==> src/rtl/rvfi_multi_retire_tracker.sv <==
// rtl/rvfi_multi_retire_tracker.sv - multi-port RVFI retirement order/halt/watchdog tracker
//
// Assigns strictly increasing order numbers to up to NRET commits per cycle
// (channel 0 oldest), detects the halting self-loop commit, flags any commit
// retired after it, and runs a no-commit watchdog.
// Optional feature macro: RVFI_PC_CHECK_EN (PC continuity checker).
//
// Ports:
//   clk, rst        clock, synchronous active-high reset
//   commit          per-channel commit strobe (holes allowed)
//   pc_rdata        PC of committing instr, channel i at [32*i +: 32]
//   pc_wdata        next PC of committing instr
//   trap            committing instr trapped (never halts)
//   order           combinational order per channel, 0 where not committing
//   commit_count    registered running total of commits (wraps)
//   halt            sticky, set the cycle after the halting commit
//   halt_err        sticky, a commit retired after the halting instr
//   timeout         sticky, watchdog expired
//   pc_err          sticky PC discontinuity (0 without RVFI_PC_CHECK_EN)
//   pc_err_order    order of first discontinuous commit

module rvfi_multi_retire_tracker #(
  parameter int NRET    = 2,
  parameter int ORDER_W = 64,
  parameter int TIMEOUT = 10000
) (
  input  logic                      clk,
  input  logic                      rst,
  input  logic [NRET-1:0]           commit,
  input  logic [NRET*32-1:0]        pc_rdata,
  input  logic [NRET*32-1:0]        pc_wdata,
  input  logic [NRET-1:0]           trap,
  output logic [NRET*ORDER_W-1:0]   order,
  output logic [ORDER_W-1:0]        commit_count,
  output logic                      halt,
  output logic                      halt_err,
  output logic                      timeout,
  output logic                      pc_err,
  output logic [ORDER_W-1:0]        pc_err_order
);

  localparam int WD_W = (TIMEOUT > 0) ? $clog2(TIMEOUT + 1) : 1;
  localparam logic [WD_W-1:0] WD_MAX = WD_W'(TIMEOUT);

  typedef enum logic {RUN, HALTED} state_t;

  state_t             state;
  logic [WD_W-1:0]    wd;
  logic [ORDER_W-1:0] acc;
  logic               halt_hit;
  logic               younger;

  // Running prefix count gives each committing channel its order. younger is
  // evaluated before halt_hit is updated so it only sees channels above the
  // lowest halting one.
  always_comb begin
    acc      = commit_count;
    order    = '0;
    halt_hit = 1'b0;
    younger  = 1'b0;
    for (int i = 0; i < NRET; i++) begin
      if (commit[i]) begin
        order[ORDER_W*i +: ORDER_W] = acc;
        acc = acc + ORDER_W'(1);
        if (halt_hit)
          younger = 1'b1;
        if (!trap[i] && pc_rdata[32*i +: 32] == pc_wdata[32*i +: 32])
          halt_hit = 1'b1;
      end
    end
  end

  always_ff @(posedge clk) begin
    if (rst) begin
      state        <= RUN;
      commit_count <= '0;
      halt         <= 1'b0;
      halt_err     <= 1'b0;
      timeout      <= 1'b0;
      wd           <= '0;
    end else begin
      commit_count <= acc;
      case (state)
        RUN: begin
          if (halt_hit) begin
            state <= HALTED;
            halt  <= 1'b1;
            if (younger)
              halt_err <= 1'b1;
          end
          if (TIMEOUT > 0) begin
            if (|commit) begin
              wd <= '0;
            end else if (wd != WD_MAX) begin
              wd <= wd + WD_W'(1);
              if (wd == WD_MAX - WD_W'(1))
                timeout <= 1'b1;
            end
          end
        end
        HALTED: begin
          // Watchdog frozen; any further retirement is an error.
          if (|commit)
            halt_err <= 1'b1;
        end
        default: state <= RUN;
      endcase
    end
  end

`ifdef RVFI_PC_CHECK_EN
  logic [31:0]        exp_pc;
  logic               exp_valid;
  logic [31:0]        chain_pc;
  logic               chain_valid;
  logic               mis;
  logic [ORDER_W-1:0] mis_order;

  // Each committed channel must continue from the previous committed channel
  // in this cycle, or from the last cycle's final next-PC.
  always_comb begin
    chain_pc    = exp_pc;
    chain_valid = exp_valid;
    mis         = 1'b0;
    mis_order   = '0;
    for (int i = 0; i < NRET; i++) begin
      if (commit[i]) begin
        if (chain_valid && !mis && pc_rdata[32*i +: 32] != chain_pc) begin
          mis       = 1'b1;
          mis_order = order[ORDER_W*i +: ORDER_W];
        end
        chain_pc    = pc_wdata[32*i +: 32];
        chain_valid = 1'b1;
      end
    end
  end

  always_ff @(posedge clk) begin
    if (rst) begin
      exp_pc       <= '0;
      exp_valid    <= 1'b0;
      pc_err       <= 1'b0;
      pc_err_order <= '0;
    end else begin
      exp_pc    <= chain_pc;
      exp_valid <= chain_valid;
      if (mis) begin
        pc_err <= 1'b1;
        if (!pc_err)
          pc_err_order <= mis_order;
      end
    end
  end
`else
  assign pc_err       = 1'b0;
  assign pc_err_order = '0;
`endif

endmodule
==> config.mk <==
export PLATFORM = asap7
export DESIGN_NAME = rvfi_multi_retire_tracker
export DESIGN_NICKNAME = d
export VERILOG_FILES = /design/src/rtl/rvfi_multi_retire_tracker.sv
export SDC_FILE = /design/constraint.sdc
export NUM_CORES = 1
export LEC_CHECK = 0
export BUFFER_PORTS_ARGS = -buffer_cell BUFx2_ASAP7_75t_R
export CORE_UTILIZATION = 46
export CORNER = TC
export CTS_BUF_LIST = BUFx4_ASAP7_75t_R BUFx8_ASAP7_75t_R BUFx16f_ASAP7_75t_R
export DETAILED_ROUTE_END_ITERATION = 10
export PLACE_DENSITY = 0.76
export SLEW_MARGIN = 10
export SYNTH_ARGS = -nofsm -noshare
export SYNTH_HDL_FRONTEND = slang
export SYNTH_SLANG_ARGS = --single-unit
==> constraint.sdc <==
# times in ps, capacitances in fF
create_clock -name clk -period 770 [get_ports clk]
set_input_delay 154 -clock clk [delete_from_list [all_inputs] [get_ports clk]]
set_output_delay 154 -clock clk [all_outputs]
set_load 3 [all_outputs]
==> results.toml, run 1 <==
[sta]
min_period_over_period_pct = 91.3
grt_setup_unrepaired = "false"
finalSetupViolations = 0
slew_headroom_pct = 33.5
clock.fmax_ghz = 1.42
fin_crit_ps = 703
hold_viol_final = 0
slew_violations = 0
setup_ws_ps = 67.2
worst_pin_slew_ps = 213
finClkSkew_ps = 5.78
setup_tns_ps = 0

[floorplanning]
dieHeight_um = 18.3
top_level_ports = 394
core_um2 = 263
die_area_um2 = 335
fp.dieW_um = 18.3
rows = 60
start_util_pct = 46.5

[synth]
synth_cells = 1076
ys_ff_latch = 82
synthFlopType = "DFFHQNx1"
yosysSeqAreaShare_pct = 19.5
yosys_warnings = 1
synth_cell_types = 37
synth.avg_cell_area_um2 = 0.114
netlist_area_um2 = 122
synthArstFlopShare_pct = 0

[global_routing]
globalRouteOverflowTotal = 0
grtUsageTotal_pct = 12.2
grt_pass1_wl_um = 5290
first_global_vias = 10000
grt_max_degree = 70

[worst_setup_path]
path_class = "reg2out"
cp_data_required_time_ps = 616
crit_fanout = 14
slowest_stage = "DFFHQNx1"
crit-reg2reg-capture = "commit_count[55]$_SDFF_PP0_"
cpPeakStageDelay_ps = 84
endpoint = "order[121]"
critPathTopFamily = "simple AND/OR/NAND/NOR gates"
critPathLaunchType = "flip-flop"
r2r-start = "commit_count[1]$_SDFF_PP0_"
reg2reg_depth = 10
crit_chain = "OR3x1 > OR4x1 > BUFx3 > OR4x1 > OR2x2 > OR5x1 > XNOR2x2 > AND2x2 > BUFx2"
arrival_ps = 549
rrSetupSlack_ps = 168
path_depth = 9
critPathCaptureType = "primary output"
critPathLaunch = "commit_count[1]$_SDFF_PP0_"
cpMostUsedCell = "OR4x1"
path_buf_inv = 2

[detailed_routing]
post_drt_wl_per_cell_um = 2.34
m4_length_um = 529
wl_m3_um = 1660
dr_total_vias = 10700
drt_pass1_iterations = 4
route.detailed.drc = 0
drt_iter0_drc = 228
top_layer = "M5"
wl_um = 3510
vias_per_cell = 7.10
wl_m2_um = 1180
ant_nets = 0

[placement]
dp_slack_ps = 87.3
gp_congestion = 0.629
portBuffers = 328
dp_hpwl_um = 2920

[final_layout]
drive_above_1_share_pct = 52.7
diodes = 0
layout.nets = 1512
fillers = 1506
areaGrowthSynthToFinish_pct = 19.9

[pwr]
power_leakage_nw = 152
p_sw_share_pct = 29.9
power.density_nw_per_um2 = 1820
p_sw_mw = 0.0800
p_int_mw = 0.187
ir_drop_uv = 769
combinationalPowerShare_pct = 19.9
seqPwrFrac_pct = 48.2
power_mw = 0.267
p_clk_share_pct = 31.9

[hold_path]
worstHoldStart = "timeout$_SDFFE_PP0P_"
hold_path_class = "reg2reg"

[clock_network]
tritoncts = "built"
clock_sinks = 82
cts.repair.resized = 0
clockBufferDepth = 2
insertion_delay_ps = 68
htree_levels = 3
cts_setup_buffers = 0
root_buffer = "BUFx4"
cts_hold_buf = 0
clk_pin_slew_ps = 27
cts_buffers = 9

[run]
maxCapViolCount = 0

[run_status]
status = "finished clean"
sequential cells by signal (all words and copies together) (netlist names):
signal / count
timeout: 1
state: 1
wd: 14
halt: 1
commit_count: 64
halt_err: 1
cells in the mapped netlist, types with 7 or more instances:
| library cell | instances | area share [%] |
|---|---|---|
| NAND2x1 | 32 | 2.3 |
| DFFHQNx1 | 82 | 20 |
| AND3x1 | 60 | 4.3 |
| XOR2x2 | 53 | 6.9 |
| XNOR2x2 | 81 | 11 |
| NOR2x1 | 23 | 1.6 |
| OA21x2 | 12 | 1.0 |
| OR4x1 | 68 | 5.7 |
| AO22x1 | 9 | 0.96 |
| AO21x1 | 10 | 0.71 |
| OAI21x1 | 8 | 0.76 |
| XOR2x1 | 9 | 1.3 |
| AND2x2 | 186 | 13 |
| INVx1 | 122 | 4.4 |
| OR2x2 | 24 | 1.7 |
| OR3x1 | 60 | 4.3 |
| AND4x1 | 35 | 2.9 |
| OAI22x1 | 9 | 1.1 |
| BUFx2 | 96 | 5.7 |
| AO221x1 | 7 | 0.83 |
| AND5x1 | 19 | 1.8 |
| OR5x1 | 23 | 2.2 |
worst reg2reg max path, stage by stage (launching register included):
cell      delay [ps]
DFFHQNx1          84
OR3x1             53
OR4x1             67
OR3x1             47
OR5x1             57
XNOR2x2           41
AND4x1            75
AND5x2            76
AND4x1            43
XNOR2x2           37
NOR2x1             9
layout make-up:
class / instances / area [µm²] / area share [%]
clock buffers: 11 / 1.34 / 0.914
clock inverters: 5 / 0.423 / 0.288
inverters: 122 / 5.35 / 3.65
multi-input cells: 767 / 85.2 / 58.0
flip-flops and latches: 82 / 23.9 / 16.3
well taps: 120 / 3.50 / 2.38
tie cells: 65 / 2.84 / 1.94
repair buffers: 331 / 24.2 / 16.5
per-stage QoR:
| step | util (%) | cells | cell area [µm²] | hold WS (ps) |
|---|---|---|---|---|
| 2_1_floorplan | - | 1140 | 125 | 51.9 |
| 3_3_place_gp | 55.1 | 1487 | 145 | 53.5 |
| 3_5_place_dp | 55.1 | 1487 | 145 | 54.1 |
| 4_1_cts | 55.7 | 1503 | 147 | 53.9 |
| 5_1_grt | 55.7 | 1503 | 147 | 54.8 |
| 6_report | 55.7 | 1503 | 147 | 53.0 |
kinds of logic after synthesis:
family | Yosys count | share of synthesized area (%)
XOR/XNOR | 145 | 19.1
AO/OA/AOI/OAI | 73 | 7.48
buffers and inverters | 226 | 10.9
flip-flops | 82 | 19.5
other | 1 | 0.0357
AND/OR/NAND/NOR | 549 | 43.0
routing by layer:
layer,vias to the layer above,GRT usage (%)
M6,0,0
M4,195,6.35
M7,-,0
M3,929,24.5
M2,5422,25.3
M5,0,3.37
M1,4122,-
power groups by stage:
stage	clock, mW	sequential (mW)	combinational (mW)
floorplan	0	0.132	0.0441
global placement	0	0.134	0.0529
detailed placement	0	0.134	0.0533
CTS	0.0850	0.129	0.0534
global route	0.0891	0.129	0.0558
finish	0.0852	0.129	0.0532
worst min-delay path by stage:
stage,to,cells past startpoint
finish,timeout$_SDFFE_PP0P_,1
global route,timeout$_SDFFE_PP0P_,1
CTS,timeout$_SDFFE_PP0P_,1
detailed placement,timeout$_SDFFE_PP0P_,1
global placement,timeout$_SDFFE_PP0P_,1
floorplan,timeout$_SDFFE_PP0P_,1
cell usage in the layout, fill, tap and decap left out, types with 24 or more instances in the layout:
master	n
AND4x1	35
OR4x1	68
XNOR2x2	81
AND2x2	186
INVx1	121
TIELOx1	65
AND3x1	60
NAND2x1	32
OR2x2	24
XOR2x2	53
OR3x1	60
BUFx2	328
DFFHQNx1	82
Note: power is estimated with default switching activity, not from simulation.
==> run 2, diff against run 1 <==
Settings changed: CORE_ASPECT_RATIO from default to 1.75.
==> run 2 against run 1 <==
  * Worst hold slack gained 0.16 ps
  * Combinational power is essentially flat
  * Critical path depth shrank 1
  * Sequential share of layout area shrank 0.27 points
  * Via count grew 0.68%
  * Cell area grew 1.7%
  * Maximum frequency grew 1.2%
  * Non-clock buffer count is the same
  * Global-route usage grew 1.0 points
  * Critical path type unchanged
  * Largest cell class unchanged
==> results.toml, run 2 (same netlist as run 1, synthesis figures left out) <==
[run_status]
status = "finished clean"

[detailed_routing]
ant_nets = 0
post_drt_wl_per_cell_um = 2.46
drt_pass1_iterations = 4
drt_iter0_drc = 168
wl_um = 3790
route.detailed.drc = 0
vias_per_cell = 6.97
dr_total_vias = 10700

[floorplanning]
dieHeight_um = 23.6
top_level_ports = 394
start_util_pct = 46.8
rows = 79
core_um2 = 261
fp.dieW_um = 14.3
die_area_um2 = 338

[clock_network]
cts.repair.resized = 0
tritoncts = "built"
clk_pin_slew_ps = 20
cts_buffers = 9
root_buffer = "BUFx8"
clockBufferDepth = 2
htree_levels = 3
cts_hold_buf = 0
insertion_delay_ps = 57
cts_setup_buffers = 0
clock_sinks = 82

[worst_setup_path]
cp_data_required_time_ps = 616
arrival_ps = 541
critPathTopFamily = "simple AND/OR/NAND/NOR gates"
critPathLaunchType = "flip-flop"
slowest_stage = "OR4x1"
path_class = "reg2out"
cpPeakStageDelay_ps = 87
crit_fanout = 13
crit_chain = "OR3x1 > OR4x1 > OR4x1 > OR5x1 > OR3x1 > XNOR2x2 > AND2x2 > BUFx2"
path_buf_inv = 1
critPathCaptureType = "primary output"

[final_layout]
final_common_cell = "BUFx2"
layout.nets = 1512
diodes = 0
fillers = 1468
reg.largest.list = "commit_count x64, wd x14"
final_cell_mix = "BUFx2 (328), AND2x2 (186), INVx1 (121)"
final_cells = 1541
drive_above_1_share_pct = 52.7
fin_util_pct = 57.1
areaGrowthSynthToFinish_pct = 21.9
top_register = "commit_count"
final_cell_area_um2 = 149
largest_reg_flops = 64

[sta]
grt_setup_unrepaired = "false"
min_period_over_period_pct = 90.2
setup_tns_ps = 0
hold_viol_final = 0
finalSetupViolations = 0
setup_ws_ps = 75.5
slew_violations = 0
worst_pin_slew_ps = 228
finClkSkew_ps = 4.65
slew_headroom_pct = 28.6
fin_crit_ps = 695
holdWs_ps = 53.2
clock.fmax_ghz = 1.44

[hold_path]
hold_path_class = "reg2reg"

[pwr]
power_mw = 0.313
ir_drop_uv = 1070
power.density_nw_per_um2 = 2100
power_leakage_nw = 154

[global_routing]
first_global_vias = 10600
grt_pass1_wl_um = 5610
grt_max_degree = 68
grtUsageTotal_pct = 13.2
globalRouteOverflowTotal = 0

[placement]
gp_congestion = 0.612
dp_slack_ps = 86.2
place_inst = 1525
portBuffers = 328
dp_hpwl_um = 3210
placed_area_um2 = 146

[run]
maxCapViolCount = 0
[run 2: cell types whose count changed in the layout (fill, tap and decap cells not counted), sizes merged]
| cell | delta |
|---|---|
| BUF | +2 |
| INV | -2 |
[run 2: power by group]
group	switching, mW	internal (mW)
Combinational	0.0283	0.0251
Sequential	0.00234	0.127
Clock	0.0527	0.0772
[run 2: final timing paths]
| kind | slack [ps] | cells after the start | endpoint | startpoint |
|---|---|---|---|---|
| setup / recovery | 75 | 8 | order[127] | commit_count[1]$_SDFF_PP0_ |
| hold / removal | 53 | 1 | timeout$_SDFFE_PP0P_ | timeout$_SDFFE_PP0P_ |
| setup reg to reg | 150 | 10 | commit_count[57]$_SDFF_PP0_ | commit_count[1]$_SDFF_PP0_ |
| hold reg to reg | 53 | 1 | timeout$_SDFFE_PP0P_ | timeout$_SDFFE_PP0P_ |
[run 2: area by class of cell]
cell class	count	area [µm²]	area share, %
inverters	122	5.35	3.59
flip-flops and latches	82	23.9	16.0
clock buffers	13	2.86	1.91
multi-input cells	767	85.2	57.1
repair buffers	331	24.2	16.2
clock inverters	3	0.306	0.205
well taps	158	4.61	3.09
tie cells	65	2.84	1.91
[run 2: routing by layer]
metal	share of wire, %	up-vias	wire (µm)	track usage (%)
M7	0	-	0	0
M6	0	0	0	0
M5	4.7	0	179	4.56
M4	14	167	518	6.81
M3	54	895	2030	30.9
M2	28	5558	1060	21.6
M1	-	4121	-	-
==> run 3, diff against run 2 <==
Settings changed: ABC_CLOCK_PERIOD_IN_PS from default to 770, CORE_UTILIZATION 46 to 51, PLACE_DENSITY 0.76 to 0.82, SLEW_MARGIN 10 to 0.
==> run 3 against run 2 <==
  * Die area down 8.7%
  * Via count up 0.37%
  * Critical path depth unchanged
  * Global-route usage up 0.36 points
  * First-iteration DRC count up 0.60%
  * Clock skew up 0.84 ps
  * Cell area down 1.2%
==> results.toml, run 3 (same netlist as run 1, synthesis figures left out) <==
[run_status]
status = "finished clean"

[clock_network]
cts_buffers = 9
clk_pin_slew_ps = 29
htree_levels = 3
root_buffer = "BUFx4"
cts_hold_buf = 0
tritoncts = "built"
cts_setup_buffers = 0
clockBufferDepth = 2
cts.repair.resized = 0
insertion_delay_ps = 67
clock_sinks = 82

[sta]
hold_viol_final = 0
slew_headroom_pct = 27.9
min_period_over_period_pct = 90.6
fin_crit_ps = 698
clock.fmax_ghz = 1.43
finClkSkew_ps = 5.49
slew_violations = 0
holdWs_ps = 53.3
grt_setup_unrepaired = "false"
setup_tns_ps = 0
finalSetupViolations = 0
worst_pin_slew_ps = 231

[detailed_routing]
drt_iter0_drc = 169
route.detailed.drc = 0
wl_um = 3550
ant_nets = 0
wl_m3_um = 1870
dr_total_vias = 10800
drt_pass1_iterations = 4
post_drt_wl_per_cell_um = 2.31
m4_length_um = 422
vias_per_cell = 7.03
wl_m2_um = 1020

[run]
maxCapViolCount = 0

[global_routing]
grtUsageTotal_pct = 13.6
grt_pass1_wl_um = 5360
first_global_vias = 10600
globalRouteOverflowTotal = 0
grt_max_degree = 68

[final_layout]
diodes = 0
largest_reg_flops = 64
top_register = "commit_count"
final_cell_mix = "BUFx2 (328), AND2x2 (186), INVx1 (121)"
final_common_cell = "BUFx2"
areaGrowthSynthToFinish_pct = 20.4
layout.nets = 1512
drive_above_1_share_pct = 52.7
reg.largest.list = "commit_count x64, wd x14"

[floorplanning]
top_level_ports = 394
start_util_pct = 51.9
rows = 75
dieHeight_um = 22.5
die_area_um2 = 309
core_um2 = 236
fp.dieW_um = 13.7

[pwr]
p_sw_mw = 0.0781
p_clk_share_pct = 30.0
power_leakage_nw = 152
power_mw = 0.259
combinationalPowerShare_pct = 20.2
p_sw_share_pct = 30.2
p_int_mw = 0.181
seqPwrFrac_pct = 49.7
ir_drop_uv = 659
power.density_nw_per_um2 = 1760

[placement]
gp_congestion = 0.623
dp_hpwl_um = 2990
portBuffers = 328

[worst_setup_path]
critPathCaptureType = "primary output"
slowest_stage = "DFFHQNx1"
crit_fanout = 11
critPathTopFamily = "simple AND/OR/NAND/NOR gates"
crit_chain = "OR3x1 > OR4x1 > OR4x1 > OR5x1 > OR3x1 > XNOR2x2 > AND2x2 > BUFx2"
path_buf_inv = 1
rrSetupSlack_ps = 153
path_class = "reg2out"
critPathLaunchType = "flip-flop"
cpPeakStageDelay_ps = 88
crit-reg2reg-capture = "commit_count[57]$_SDFF_PP0_"
reg2reg_depth = 10
arrival_ps = 544
r2r-start = "commit_count[1]$_SDFF_PP0_"
cp_data_required_time_ps = 616

[hold_path]
worstHoldEndpoint = "timeout$_SDFFE_PP0P_"
hold_path_class = "reg2reg"
worstHoldStart = "timeout$_SDFFE_PP0P_"
whs_path_depth = 1
[run 3: changes by cell type in the layout (fill, tap and decap cells not counted), sizes merged]
cell  change
BUF       -3
INV       +3
[run 3: worst max path at each step]
stage / startpoint / end / slack (ps) / cells past startpoint
5_1_grt: commit_count[1]$_SDFF_PP0_ / order[127] / 64 / 8
2_1_floorplan: commit[0] / order[121] / 154 / 9
4_1_cts: commit_count[1]$_SDFF_PP0_ / order[127] / 78 / 8
3_3_place_gp: commit[0] / order[127] / 100 / 9
6_report: commit_count[1]$_SDFF_PP0_ / order[127] / 72 / 8
3_5_place_dp: commit[0] / order[127] / 94 / 9
[run 3: routing by layer]
metal | GRT usage (%) | part of all wire, %
M7 | 0 | 0
M6 | 0 | 0
M5 | 5.68 | 6.6
M4 | 5.64 | 12
M3 | 31.5 | 53
M2 | 22.8 | 29
[run 3: power by group through the flow]
stage	combinational (mW)	sequential, mW	clock (mW)
after global placement	0.0516	0.134	0
after global routing	0.0549	0.129	0.0813
after CTS	0.0522	0.129	0.0775
after detailed placement	0.0521	0.134	0
final	0.0524	0.129	0.0778
after floorplan	0.0441	0.132	0
[run 3: final cells by class]
class                           count  area (µm²)
Clock inverter                      6       0.496
Clock buffer                       10        1.09
Tie cell                           65        2.84
Inverter                          122        5.35
Fill cell                        1369        88.8
Multi-Input combinational cell    767        85.2
Tap cell                          150        4.37
Timing Repair Buffer              331        24.2
Sequential cell                    82        23.9
[run 3: stage by stage]
stage | util [%] | worst slack, ps | instance area, µm² | cells
after floorplan | - | 154 | 125 | 1140
after global placement | 61.7 | 99.8 | 146 | 1517
after detailed placement | 61.7 | 94.3 | 146 | 1517
after CTS | 62.4 | 77.8 | 147 | 1533
after global routing | 62.4 | 64.3 | 147 | 1533
final | 62.4 | 72.5 | 147 | 1533
